## src/rtl/register_sequencer.sv

```systemverilog
// Instruction sequencer for the A/B data registers: turns 8-bit instructions into
// registered per-cycle op codes and load data, stalling the stream during multi-cycle shifts.
module register_sequencer #(
  parameter int DATA_WIDTH = 4,
  parameter int CNT_WIDTH  = 4
) (
  input  logic                  clock,
  input  logic                  reset,
  input  logic                  instr_valid,
  input  logic [7:0]            instr,
  output logic                  instr_ready,
  output logic [1:0]            op_a,
  output logic [1:0]            op_b,
  output logic [DATA_WIDTH-1:0] data_out,
  output logic                  error
);

  localparam logic [1:0] OP_CLEAR = 2'b00;
  localparam logic [1:0] OP_LOAD  = 2'b01;
  localparam logic [1:0] OP_HOLD  = 2'b10;
  localparam logic [1:0] OP_SHL   = 2'b11;

  typedef enum logic {IDLE, SHIFT} state_t;

  state_t                state, state_n;
  logic [CNT_WIDTH-1:0]  cnt, cnt_n;
  logic                  shift_b, shift_b_n;
  logic [1:0]            op_a_n, op_b_n;
  logic [DATA_WIDTH-1:0] data_n;
  logic                  error_n;

  logic                  accept;
  logic [3:0]            opc;
  logic [3:0]            imm;
  logic [CNT_WIDTH-1:0]  shift_n;
  logic                  is_shl;

  assign instr_ready = (state == IDLE);
  assign accept      = instr_valid & instr_ready;
  assign opc         = instr[7:4];
  assign imm         = instr[3:0];
  assign shift_n     = CNT_WIDTH'(imm);
  assign is_shl      = (opc == 4'b0100) || (opc == 4'b0110);

  always_ff @(posedge clock) begin
    if (reset) begin
      state    <= IDLE;
      cnt      <= '0;
      shift_b  <= 1'b0;
      op_a     <= OP_CLEAR;
      op_b     <= OP_CLEAR;
      data_out <= '0;
      error    <= 1'b0;
    end else begin
      state    <= state_n;
      cnt      <= cnt_n;
      shift_b  <= shift_b_n;
      op_a     <= op_a_n;
      op_b     <= op_b_n;
      data_out <= data_n;
      error    <= error_n;
    end
  end

  // Only shifts of two or more cycles need SHIFT; the last SHIFTL cycle is spent
  // back in IDLE so the next instruction can be accepted without a bubble.
  always_comb begin
    state_n   = state;
    cnt_n     = cnt;
    shift_b_n = shift_b;
    case (state)
      IDLE: begin
        if (accept && is_shl && shift_n >= CNT_WIDTH'(2)) begin
          state_n   = SHIFT;
          cnt_n     = shift_n - CNT_WIDTH'(1);
          shift_b_n = (opc == 4'b0110);
        end
      end
      SHIFT: begin
        if (cnt == CNT_WIDTH'(1)) begin
          state_n = IDLE;
          cnt_n   = '0;
        end else begin
          cnt_n = cnt - CNT_WIDTH'(1);
        end
      end
      default: state_n = IDLE;
    endcase
  end

  always_comb begin
    op_a_n  = OP_HOLD;
    op_b_n  = OP_HOLD;
    data_n  = data_out;
    error_n = error;
    if (state == SHIFT) begin
      if (shift_b) op_b_n = OP_SHL;
      else         op_a_n = OP_SHL;
    end else if (accept) begin
      case (opc)
        4'b0000: ;
        4'b0001: op_a_n = OP_CLEAR;
        4'b0010: begin op_a_n = OP_LOAD; data_n = DATA_WIDTH'(imm); end
        4'b0011: begin op_b_n = OP_LOAD; data_n = DATA_WIDTH'(imm); end
        4'b0100: if (imm != 4'd0) op_a_n = OP_SHL;
        4'b0101: op_b_n = OP_CLEAR;
        4'b0110: if (imm != 4'd0) op_b_n = OP_SHL;
        4'b0111: begin op_a_n = OP_CLEAR; op_b_n = OP_CLEAR; end
        default: error_n = 1'b1;
      endcase
    end
  end

endmodule

```

## config.mk

```make
export PLATFORM = asap7
export DESIGN_NAME = register_sequencer
export DESIGN_NICKNAME = d
export VERILOG_FILES = /design/src/rtl/register_sequencer.sv
export SDC_FILE = /design/constraint.sdc
export NUM_CORES = 1
export LEC_CHECK = 0
export BUFFER_PORTS_ARGS = -buffer_cell BUFx3_ASAP7_75t_R
export CORE_MARGIN = 2
export CORE_UTILIZATION = 50
export CORNER = WC
export CTS_BUF_LIST = BUFx4_ASAP7_75t_R BUFx8_ASAP7_75t_R BUFx16f_ASAP7_75t_R
export CTS_CLUSTER_DIAMETER = 10
export CTS_CLUSTER_SIZE = 14
export DETAILED_ROUTE_END_ITERATION = 10
export PLACE_DENSITY = 0.75
export SKIP_LAST_GASP = 1
export SYNTH_ARGS = -nofsm -noshare
export SYNTH_HDL_FRONTEND = slang
export SYNTH_SLANG_ARGS = --single-unit
```

## constraint.sdc

```tcl
# times in ps, capacitances in fF
create_clock -name clock -period 675 [get_ports clock]
set_clock_uncertainty 5 [all_clocks]
set_input_delay 168.75 -clock clock [delete_from_list [all_inputs] [get_ports clock]]
set_output_delay 168.75 -clock clock [all_outputs]
set_load 5 [all_outputs]
```

## asap7_excerpts/config.mk

```make
# Some lines of asap7/config.mk
# A value set with ?= is a default, which the design's own settings replace.
export DONT_USE_CELLS          = *x1p*_ASAP7* *xp*_ASAP7*
export DONT_USE_CELLS          += SDF* ICG*
export PLACE_DENSITY ?= 0.60
export MIN_ROUTING_LAYER       ?= M2
export MIN_CLK_ROUTING_LAYER   ?= M4
export MAX_ROUTING_LAYER       ?= M7
```

## asap7_excerpts/tech.lef

```lef
# Some lines of asap7/lef/asap7_tech_1x_201209.lef
LAYER M1
  TYPE ROUTING ;
  DIRECTION VERTICAL ;
  PITCH 0.036 ;
  WIDTH 0.018 ;
END M1
LAYER M2
  TYPE ROUTING ;
  DIRECTION HORIZONTAL ;
  WIDTH 0.018 ;
  PITCH 0.045 0.036 ;
END M2
LAYER M3
  TYPE ROUTING ;
  DIRECTION VERTICAL ;
  PITCH 0.036 ;
  WIDTH 0.018 ;
END M3
LAYER M4
  TYPE ROUTING ;
  DIRECTION HORIZONTAL ;
  PITCH 0.048 ;
  WIDTH 0.024 ;
END M4
LAYER M5
  TYPE ROUTING ;
  DIRECTION VERTICAL ;
  PITCH 0.048 ;
  WIDTH 0.024 ;
END M5
LAYER M6
  TYPE ROUTING ;
  DIRECTION HORIZONTAL ;
  PITCH 0.064 ;
  WIDTH 0.032 ;
END M6
LAYER M7
  TYPE ROUTING ;
  DIRECTION VERTICAL ;
  PITCH 0.064 ;
  WIDTH 0.032 ;
  TYPE ROUTING ;
  DIRECTION VERTICAL ;
END M7
# Some lines of asap7/lef/asap7sc7p5t_28_R_1x_220121a.lef
SITE asap7sc7p5t
  CLASS CORE ;
  SIZE 0.054 BY 0.270 ;
END asap7sc7p5t
```

## asap7_excerpts/setRC.tcl

```tcl
# Some lines of asap7/setRC.tcl
# kohm/um and fF/um, for estimates until the routed wires are extracted.
set_layer_rc -layer M2 -resistance 4.62311E-02 -capacitance 1.84542E-01
set_layer_rc -layer M3 -resistance 3.63251E-02 -capacitance 1.53955E-01
set_layer_rc -layer M4 -resistance 2.03083E-02 -capacitance 1.89434E-01
set_layer_rc -layer M5 -resistance 1.93005E-02 -capacitance 1.71593E-01
set_layer_rc -layer M6 -resistance 1.18619E-02 -capacitance 1.76146E-01
set_layer_rc -layer M7 -resistance 1.25311E-02 -capacitance 1.47030E-01
set_wire_rc -signal -resistance 3.23151E-02 -capacitance 1.73323E-01
set_wire_rc -clock -resistance 5.13971E-02 -capacitance 1.44549E-01
```

## asap7_excerpts/cells.lib

```liberty
/* Excerpt of the cell library that the flow read, with its values unchanged. Cells: for some kinds
   of gate, the type with the most instances after synthesis (run 1). It also covers part of the
   worst setup path after layout (run 1). Delay tables are given for some arcs of that path, cut to
   the rows and columns near its slews and loads. The other tables are samples, cut to their first
   index points. Units and nominal conditions, the same in each file, are given once. Other cells,
   attributes and tables are omitted. */
/* asap7/lib/NLDM/asap7sc7p5t_INVBUF_RVT_SS_nldm_220122.lib.gz */
library (asap7sc7p5t_INVBUF_RVT_SS_nldm_211120) {
  delay_model : table_lookup;
  capacitive_load_unit (1,ff);
  leakage_power_unit : "1pW";
  time_unit : "1ps";
  voltage_unit : "1V";
  nom_temperature : 100;
  nom_voltage : 0.63;
  operating_conditions (PVT_0P63V_100C) {
    process : 1;
    temperature : 100;
    voltage : 0.63;
  }
  lu_table_template (delay_template_7x7_x1) {
    variable_1 : input_net_transition;
    variable_2 : total_output_net_capacitance;
  }
  power_lut_template (power_template_7x7_x1) {
    variable_1 : input_transition_time;
    variable_2 : total_output_net_capacitance;
  }
  cell (BUFx2_ASAP7_75t_R) {
    area : 0.0729;
    leakage_power () {
      value : 1885.9;
    }
    pin (Y) {
      direction : output;
      function : "A";
    }
    pin (A) {
      direction : input;
      capacitance : 0.5065;
      rise_capacitance : 0.5065;
      fall_capacitance : 0.506375;
    }
  }
  cell (BUFx3_ASAP7_75t_R) {
    area : 0.08748;
    pin (Y) {
      direction : output;
      function : "A";
      timing () {
        related_pin : "A";
        timing_sense : positive_unate;
        timing_type : combinational;
        cell_rise (delay_template_7x7_x1) {
          index_1 ("80, 160, 320");
          index_2 ("1.44, 2.88, 5.76");
          values ( \
            "43.5504, 47.4832, 54.324", \
            "57.0291, 61.3566, 68.4197", \
            "75.1665, 80.082, 87.7301" \
          );
        }
      }
    }
    pin (A) {
      direction : input;
      capacitance : 0.587707;
      rise_capacitance : 0.587656;
      fall_capacitance : 0.587707;
    }
  }
  cell (INVx1_ASAP7_75t_R) {
    area : 0.04374;
    leakage_power () {
      value : 707.158;
    }
    pin (Y) {
      direction : output;
      function : "!A";
      internal_power () {
        related_pin : "A";
        rise_power (power_template_7x7_x1) {
          index_1 ("5, 10");
          index_2 ("0.72, 1.44, 2.88");
          values ( \
            "0.0958784, 0.0973585, 0.0984107", \
            "0.0931376, 0.0952473, 0.0964876" \
          );
        }
      }
    }
    pin (A) {
      direction : input;
      capacitance : 0.578766;
      rise_capacitance : 0.578766;
      fall_capacitance : 0.578112;
    }
  }
}
/* asap7/lib/NLDM/asap7sc7p5t_SEQ_RVT_SS_nldm_220123.lib */
library (asap7sc7p5t_SEQ_RVT_SS_nldm_220123) {
  lu_table_template (delay_template_7x7) {
    variable_1 : input_net_transition;
    variable_2 : total_output_net_capacitance;
  }
  power_lut_template (passive_power_template_7x1) {
    variable_1 : input_transition_time;
  }
  cell (DFFHQNx1_ASAP7_75t_R) {
    area : 0.2916;
    leakage_power () {
      value : 3148.24;
    }
    pin (QN) {
      direction : output;
      function : "IQN";
      timing () {
        related_pin : "CLK";
        timing_sense : non_unate;
        timing_type : rising_edge;
        cell_rise (delay_template_7x7) {
          index_1 ("10, 20, 40, 80");
          index_2 ("11.52, 23.04, 46.08");
          values ( \
            "149.964, 223.905, 371.122", \
            "153.635, 227.579, 374.803", \
            "160.434, 234.392, 381.591", \
            "170.79, 244.732, 391.961" \
          );
        }
      }
    }
    pin (CLK) {
      direction : input;
      capacitance : 0.446638;
      rise_capacitance : 0.446567;
      fall_capacitance : 0.446638;
      internal_power () {
        when : "(!D * !QN)";
        fall_power (passive_power_template_7x1) {
          index_1 ("5, 10, 20");
          values ( \
            "0.451302, 0.449199, 0.445102" \
          );
        }
      }
    }
    pin (D) {
      direction : input;
      capacitance : 0.524726;
      rise_capacitance : 0.524726;
      fall_capacitance : 0.518657;
    }
    ff (IQN,IQNN) {
      clocked_on : "CLK";
      next_state : "!D";
    }
  }
}
```

# == The excerpt's cells in the synthesized netlist (run 1) ==
# synth_cells_by_type
cell,count,total_area_um2
INVx1,19,0.831
DFFHQNx1,15,4.374
BUFx2,10,0.729
BUFx3,2,0.175
other types (21),68,7.188
all cells,114,13.297

# == Slew, load and delay along the final worst setup path (run 1) ==
# With extracted wires. A load is pins plus wire; the timer also models wire resistance, so a delay can differ from the table's value at that load.
# layout_path_start
kind,reg-to-output
launch_clk_at_ps,71.7
# layout_arcs
cell,arc,edge_in_out,wire_delay_in_ps,input_transition_ps,fanout,load_fF,arc_delay_ps
DFFHQNx1,CLK to QN,rise to rise,0.0,29.6,17,13.05,165.0
BUFx3,A to Y,rise to rise,1.1,206.3,1,5.16,72.2
# layout_path_end
arrival_time_ps,310.7
required_ps,501.2
slack_ps,190.6

==> results of run 1 <==
-- final cells by class --
cell class	count	area share [%]
Clock buffer	3	1.987
Clock inverter	1	0.3784
Inverter	19	5.393
Multi-Input combinational cell	67	45.70
Sequential cell	15	28.38
Tap cell	36	6.812
Timing Repair Buffer	20	11.35
-- sequential cells by signal (all words and copies together), names as in the netlist --
name / cells
cnt: 4
data_out: 4
error: 1
op_a: 2
op_b: 2
shift_b: 1
state: 1
-- logic make-up (layout without fill, tap and decap cells) --
logic type	Yosys count	count (layout)	synth area share (%)
AND/OR/NAND/NOR	35	35	24.45
buffers and inverters	32	43	14.14
XOR/XNOR	3	3	3.618
flip-flops	15	15	32.89
AO/OA/AOI/OAI	29	29	24.89
-- how the worst max path moves through the flow --
stage / end / slack (ps) / cells past startpoint
after floorplan: cnt[3]$_SDFFE_PP0P_ / 241 / 6
after global placement: cnt[1]$_SDFFE_PP0P_ / 237 / 5
after detailed placement: cnt[1]$_SDFFE_PP0P_ / 233 / 5
after CTS: instr_ready / 187 / 1
after global routing: instr_ready / 178 / 1
final: instr_ready / 191 / 1
-- synthesized netlist by cell type (all sizes together) --
cell type | instances | share of area [%]
INV | 19 | 6.3
DFFHQN | 15 | 33
BUF | 13 | 7.9
AND3 | 9 | 5.9
AO21 | 8 | 5.3
NAND2 | 8 | 5.3
OA211 | 7 | 6.1
NOR2 | 5 | 3.3
OA21 | 4 | 3.1
AND2 | 3 | 2.0
AOI21 | 3 | 2.6
OR3 | 3 | 2.0
AND4 | 2 | 1.5
AO32 | 2 | 1.8
AOI211 | 2 | 2.6
OAI21 | 2 | 1.8
OR4 | 2 | 1.5
XNOR2 | 2 | 2.4
AND5 | 1 | 0.88
NOR3 | 1 | 1.2
OA31 | 1 | 1.6
OR5 | 1 | 0.88
XOR2 | 1 | 1.2
-- report_power, final --
group / internal [mW] / total [mW] / switching [mW]
clock network: 0.00657 / 0.0135 / 0.00692
logic: 0.00524 / 0.0107 / 0.00537
registers: 0.0220 / 0.0229 / 0.000868
total: 0.0338 / 0.0471 / 0.0131
-- layer usage --
layer,up-vias,track usage [%],wire length [um]
M7,-,0,0
M6,0,0,0
M5,0,1.482,9
M4,12,1.558,24
M3,58,6.432,111
M2,514,8.258,98
M1,402,-,-
-- per-stage QoR --
| stage | worst slack [ps] | total power, mW | cells | util [%] |
|---|---|---|---|---|
| floorplan | 241.1 | 0.03182 | 114 | - |
| CTS | 186.9 | 0.04721 | 161 | 62.47 |
| global placement | 236.5 | 0.03437 | 157 | 60.99 |
| global route | 178.2 | 0.04838 | 161 | 62.47 |
| finish | 190.6 | 0.04712 | 161 | 62.47 |
| detailed placement | 233.2 | 0.03442 | 157 | 60.99 |
==> flow_summary.toml, run 1 <==
[outcome]
outcome = "finished, final reports clean"

[worst_hold_path]
min_from = "error$_SDFFE_PP0P_"
hp-class = "reg -> reg"
min_path_cells = 2
holdPathEnd = "error$_SDFFE_PP0P_"

[sta]
fin_crit_sh_pct = 71.77
final-hold-violation-count = 0
fmax_mhz = 2064
relSlewSlack_pct = 35.47
finalSetupViolCount = 0
max_slew.worst_pin.slew_ps = 206.5
holdWs_ps = 97.42
min_period_ps = 484.4
setup_tns_ps = 0
slew_viol_final = 0
rsz0062_at_grt = "false"

[clock_tree]
clk_pin_slew_ps = 30
cts_max_path_buffers = 2
numCtsBuffers = 3
cts-root-buf = "BUFx4"
htree_levels = 1
ctsResizeCount = 0
cts_sinks = 15
cts_tree = "done"
post-cts-setup-buffers = 0
ctsHoldBuffers = 0
clk_latency_ps = 72

[setup_path]
timing.rr.end = "cnt[1]$_SDFFE_PP0P_"
cp_num_buf_inv = 1
end_kind = "output pin"
path_class = "reg -> out"
regToRegSetupSlack_ps = 259
reg2reg_from = "state$_SDFF_PP0_"
critPathLaunch = "state$_SDFF_PP0_"
rr_worst_depth = 4
crit_family = "flip-flops"
worst_path_max_delay_cell = "DFFHQNx1"
startpoint_type = "register"
critPathMaxStageDelay_ps = 165
path_cells = "BUFx3"
cp.arrival_ps = 311
required_ps = 501
crit_fanout = 17

[global_routing]
grt_pass1_wl_um = 410
overflow = 0
globalRouteTotalUtil_pct = 3.631
grt_pass1_vias = 894
grt_max_degree = 18

[layout]
fin_area_um2 = 15.41
final_common_cell = "BUFx3"
drive_gt1_share_pct = 33.60
seq_area_um2 = 4.374
multi_input_area_um2 = 7.042
area_delta_synth_final_pct = 15.90
final_nets = 137
final_cell_mix = "BUFx3 (20), INVx1 (19), DFFHQNx1 (15)"
antenna_cells = 0
nFillCells = 146

[drt]
wire_per_inst_um = 1.509
vias = 986
drc = 0
routed_wl_um = 243
ant_nets = 0
routed_via_density = 6.124
drt_iter0_drc = 29
first_pass_iters = 3

[placement]
io_buffers = 20
gp_congestion = 0.5068
dpl.hpwl_um = 188.8
dpl_cell_area_um2 = 15.05

[die]
initial_core_util_pct = 53.90
rows = 18
core_um2 = 24.67
die_y_um = 9.156
dieArea_um2 = 83.83
ioPinCount = 21
die_w_um = 9.156

[power]
peakVddDrop_v = 0.001639
power_leakage_nw = 192.6
p_per_area_nw_per_um2 = 3058

[logic_synthesis]
synth_seq_cells = 15
yosysWarnings = 1
syn_nets = 125
synthesis.area_um2 = 13.30
synth_cells = 114
synth_cell_types = 25
ys_seq_area_share_pct = 32.89
synth.avg_cell_area_um2 = 0.1166

[job]
drv_cap = 0
(Power assumes the default switching activity.)
==> run 2: changes to the inputs <==
--- a/config.mk
+++ b/config.mk
@@ -5,6 +5,7 @@
 export SDC_FILE = /design/constraint.sdc
 export NUM_CORES = 1
 export LEC_CHECK = 0
+export ABC_AREA = 1
 export BUFFER_PORTS_ARGS = -buffer_cell BUFx3_ASAP7_75t_R
 export CORE_MARGIN = 2
 export CORE_UTILIZATION = 50
@@ -13,7 +14,7 @@
 export CTS_CLUSTER_DIAMETER = 10
 export CTS_CLUSTER_SIZE = 14
 export DETAILED_ROUTE_END_ITERATION = 10
-export PLACE_DENSITY = 0.75
+export PLACE_DENSITY = 0.74
 export SKIP_LAST_GASP = 1
 export SYNTH_ARGS = -nofsm -noshare
 export SYNTH_HDL_FRONTEND = slang
==> constraint.sdc (replaced) <==
# times in ps, capacitances in fF
create_clock -name clock -period 475 [get_ports clock]
set_clock_uncertainty 5 [all_clocks]
set_input_delay 118.75 -clock clock [delete_from_list [all_inputs] [get_ports clock]]
set_output_delay 118.75 -clock clock [all_outputs]
set_load 5 [all_outputs]
==> run 2 against run 1 <==
Effect of this change: flip-flop and latch count did not move; critical path depth did not move; highest routed layer unchanged; largest cell class unchanged; wire length fell by 3.7%; sequential share of layout area fell by 2.7 points; die area rose by 3.9%; design area rose by 10%.
==> flow_summary.toml, run 2 <==
[drt]
vias = 947
first_pass_iters = 2
drt_iter0_drc = 2
routed_wl_um = 234
ant_nets = 0
routed_via_density = 5.320
drc = 0
wire_per_inst_um = 1.315

[sta]
setup_tns_ps = 0
finalSetupViolCount = 0
layout_setup_ws_ps = 111.1
slew_viol_final = 0
max_slew.worst_pin.slew_ps = 123.2
relSlewSlack_pct = 61.52
fin_crit_sh_pct = 76.61
final-hold-violation-count = 0
rsz0062_at_grt = "false"
min_period_ps = 363.9
fmax_mhz = 2748

[global_routing]
globalRouteTotalUtil_pct = 3.581
grt_pass1_wl_um = 410
grt_max_degree = 12
grt_pass1_vias = 928
overflow = 0

[logic_synthesis]
syn_nets = 131
synth_cell_types = 23
yosysWarnings = 1
async_reset_ff_share_pct = 0
synthXorXnorAreaFrac_pct = 2.254
synthesis.area_um2 = 14.23
synth_area_leaders = "DFFHQNx1 (31%), AOI21x1 (14%), OAI21x1 (8.2%)"
synth_top_area_cell = "DFFHQNx1"
synthFlopType = "DFFHQNx1"
synth_cells = 120
synth_seq_cells = 15
synth.most_common_cell = "INVx1"
synth_comb_area_leader = "compound AO/OA/AOI/OAI gates"
synth_top_area_share_pct = 30.74
synthTopCellsByCount = "INVx1 (23), AOI21x1 (17), DFFHQNx1 (15)"
synth.avg_cell_area_um2 = 0.1186
ys_seq_area_share_pct = 30.74
synthSimpleGateAreaFrac_pct = 25.20
synth_compound_area_share_pct = 28.38
synthAdderAreaFrac_pct = 0.9221

[placement]
gp_congestion = 0.5037
post-place-ws_ps = 103.5
io_buffers = 20
dpl_cell_area_um2 = 16.59
dpl.hpwl_um = 198.7
dp_cells = 174

[setup_path]
path_class = "reg -> out"
startpoint_type = "register"
worst_path_max_delay_cell = "DFFHQNx1"
critPathMaxStageDelay_ps = 114
required_ps = 351
cp_num_buf_inv = 1
path_cells = "BUFx3"
crit_fanout = 5
cp.arrival_ps = 240
crit_family = "flip-flops"
end_kind = "output pin"

[clock_tree]
clk_latency_ps = 72
cts-root-buf = "BUFx4"
ctsResizeCount = 0
numCtsBuffers = 3
post-cts-setup-buffers = 0
cts_tree = "done"
cts_sinks = 15
ctsHoldBuffers = 0
cts_max_path_buffers = 2
clk_pin_slew_ps = 28
htree_levels = 1

[power]
power_leakage_nw = 203.0
peakVddDrop_v = 0.001816
finalPower_mw = 0.07108
p_per_area_nw_per_um2 = 4181

[layout]
final_nets = 152
finalNonFillerCells = 178
reg.largest.list = "cnt x4, data_out x4"
final_cell_mix = "INVx1 (23), BUFx3 (20), AOI21x1 (17)"
drive_gt1_share_pct = 33.57
final_common_cell = "INVx1"
fin_area_um2 = 17.00
area_delta_synth_final_pct = 19.47
antenna_cells = 0
nFillCells = 161

[die]
initial_core_util_pct = 52.96
dieArea_um2 = 87.12
rows = 19
ioPinCount = 21
die_w_um = 9.334
die_y_um = 9.334
core_um2 = 26.87

[job]
drv_cap = 0

[outcome]
outcome = "finished, final reports clean"

[worst_hold_path]
hp-class = "in -> reg"
==> run 2: final timing paths <==
| kind | startpoint | end | slack [ps] | cells after the start |
|---|---|---|---|---|
| hold / removal | instr_valid | op_a[0]$_SDFF_PP0_ | 68 | 3 |
| hold reg to reg | shift_b$_SDFFE_PP0P_ | shift_b$_SDFFE_PP0P_ | 96 | 3 |
| setup reg to reg | state$_SDFF_PP0_ | cnt[1]$_SDFFE_PP0P_ | 130 | 5 |
| setup / recovery | state$_SDFF_PP0_ | instr_ready | 111 | 1 |
==> run 2: routing by layer <==
| layer | up-vias | wire (um) | GRT usage, % |
|---|---|---|---|
| M2 | 485 | 95 | 7.372 |
| M3 | 34 | 110 | 6.685 |
| M4 | 14 | 19 | 2.127 |
| M7 | - | 0 | 0 |
| M6 | 0 | 0 | 0 |
| M5 | 0 | 9 | 1.358 |
| M1 | 414 | - | - |
==> run 2: area by class of cell <==
class	count	area [um2]	share of cell area, %
Clock buffer	4	0.4082	2.401
Sequential cell	15	4.374	25.73
Tap cell	38	1.108	6.518
Inverter	26	1.210	7.118
Timing Repair Buffer	21	1.823	10.72
Multi-Input combinational cell	74	8.077	47.51
==> run 2: through the flow <==
step	util (%)	hold WS [ps]
after floorplan	-	92.49
after global placement	61.75	95.52
after detailed placement	61.75	96.57
after CTS	63.27	68.65
after global routing	63.27	66.77
final	63.27	68.35
==> run 2: power breakdown <==
part	total [mW]	switching [mW]	internal (mW)	leakage, nW
clock network	0.0215	0.00970	0.0118	6.60
logic	0.0175	0.0100	0.00733	156
registers	0.0321	0.000978	0.0311	40.0
total	0.0711	0.0207	0.0502	203
==> run 2: cells by family (layout without fill, tap and decap cells) <==
family,after synthesis,count (layout)
flip-flops,15,15
buffers and inverters,31,51
XOR/XNOR,2,2
AO/OA/AOI/OAI,36,36
AND/OR/NAND/NOR,35,35
adder cells (fa/ha/maj),1,1
==> run 3: changes to the inputs <==
--- a/config.mk
+++ b/config.mk
@@ -5,7 +5,7 @@
 export SDC_FILE = /design/constraint.sdc
 export NUM_CORES = 1
 export LEC_CHECK = 0
-export ABC_AREA = 1
+export ABC_AREA = 0
 export BUFFER_PORTS_ARGS = -buffer_cell BUFx3_ASAP7_75t_R
 export CORE_MARGIN = 2
 export CORE_UTILIZATION = 50
@@ -14,7 +14,7 @@
 export CTS_CLUSTER_DIAMETER = 10
 export CTS_CLUSTER_SIZE = 14
 export DETAILED_ROUTE_END_ITERATION = 10
-export PLACE_DENSITY = 0.74
+export PLACE_DENSITY = 0.75
 export SKIP_LAST_GASP = 1
 export SYNTH_ARGS = -nofsm -noshare
 export SYNTH_HDL_FRONTEND = slang
==> constraint.sdc (replaced) <==
# times in ps, capacitances in fF
create_clock -name clock -period 362 [get_ports clock]
set_clock_uncertainty 5 [all_clocks]
set_input_delay 90.5 -clock clock [delete_from_list [all_inputs] [get_ports clock]]
set_output_delay 90.5 -clock clock [all_outputs]
set_load 5 [all_outputs]
==> run 3 against run 2 <==
Effect of this change: combinational power up 19%; cell count down 7.3%; wire length up 5.6%; worst hold slack worse by 32 ps; non-clock buffer count up 3; core utilization up 0.62 points; die area down 3.8%; critical path type is now reg -> reg.
==> flow_summary.toml, run 3 (same netlist as run 1, synthesis figures left out) <==
[sta]
relSlewSlack_pct = 67.65
min_period_ps = 337.4
final-hold-violation-count = 0
slew_viol_final = 0
layout_setup_ws_ps = 24.60
rsz0062_at_grt = "false"
finalSetupViolCount = 0
fmax_mhz = 2964
setup_tns_ps = 0
fin_crit_sh_pct = 93.20
max_slew.worst_pin.slew_ps = 103.5
holdWs_ps = 36.65

[placement]
dpl.hpwl_um = 200.7
gp_congestion = 0.5054
io_buffers = 20
post-place-ws_ps = 8.676

[power]
finalPower_mw = 0.08830
p_per_area_nw_per_um2 = 5603
peakVddDrop_v = 0.002754
power_leakage_nw = 197.5

[die]
initial_core_util_pct = 53.90
core_um2 = 24.67
ioPinCount = 21
die_y_um = 9.156
rows = 18
dieArea_um2 = 83.83
die_w_um = 9.156

[layout]
final_common_cell = "BUFx3"
drive_gt1_share_pct = 36.43
post-route-util_pct = 63.89
reg.largest.list = "cnt x4, data_out x4"
final_nets = 141
final_cell_mix = "BUFx3 (20), INVx1 (19), DFFHQNx1 (15)"
antenna_cells = 0
area_delta_synth_final_pct = 18.53

[drt]
wl_m4_um = 23
m3_length_um = 116
drc = 0
ant_nets = 0
routed_wl_um = 247
first_pass_iters = 3
drt_iter0_drc = 36
vias = 994
drt-m2-wl_um = 93
wire_per_inst_um = 1.497
routed_via_density = 6.024

[clock_tree]
cts-root-buf = "BUFx4"
htree_levels = 1
post-cts-setup-buffers = 0
numCtsBuffers = 3
clk_pin_slew_ps = 30
clk_latency_ps = 72
cts_tree = "done"
cts_max_path_buffers = 2
ctsResizeCount = 0
cts_sinks = 15
ctsHoldBuffers = 0

[outcome]
outcome = "finished, final reports clean"

[global_routing]
grt_pass1_wl_um = 408
overflow = 0
grt_max_degree = 14
globalRouteTotalUtil_pct = 3.615
grt_pass1_vias = 916

[setup_path]
end_kind = "register"
path_class = "reg -> reg"
cp.arrival_ps = 385
crit_fanout = 8
startpoint_type = "register"
required_ps = 409

[job]
drv_cap = 0

[worst_hold_path]
hp-class = "in -> reg"
[run 3: path summary, 6_finish.rpt]
| kind | startpoint | endpoint | slack (ps) | depth (start not counted) |
|---|---|---|---|---|
| worst max-delay path | state$_SDFF_PP0_ | data_out[3]$_SDFFE_PP0P_ | 25 | 4 |
| worst min-delay path | reset | state$_SDFF_PP0_ | 37 | 2 |
| worst max register to register | state$_SDFF_PP0_ | data_out[3]$_SDFFE_PP0P_ | 25 | 4 |
| worst min register to register | error$_SDFFE_PP0P_ | error$_SDFFE_PP0P_ | 99 | 2 |
[run 3: routing by layer]
layer	share of wire, %	up-vias	GRT usage (%)
M1	-	409	-
M2	38	522	7.199
M3	47	48	6.787
M4	9.3	15	2.030
M5	5.3	0	1.673
M6	0	0	0
M7	0	-	0
[run 3: critical path, stage by stage (launching register included)]
cell	delay, ps
DFFHQNx1	111
NAND2x2	28
OR4x1	95
NAND2x1	34
OA211x2	43
[run 3: through the flow]
step                      cell area (um2)  cells
after floorplan                     13.43    114
after detailed placement            15.40    161
after global placement              15.40    161
after CTS                           15.76    165
final                               15.76    165
after global routing                15.76    165
[run 3: area by class of cell]
type	instances	area, um2
well taps	36	1.050
inverters	19	0.8311
repair buffers	24	2.041
flip-flops and latches	15	4.374
multi-input cells	67	7.100
fillers	131	8.908
clock buffers	3	0.3062
clock inverters	1	0.05832
[run 3: report_power, final]
group          internal (mW)  switching (mW)  total, mW
clock                 0.0122          0.0128     0.0250
combinational         0.0102          0.0106     0.0209
sequential            0.0410         0.00136     0.0424
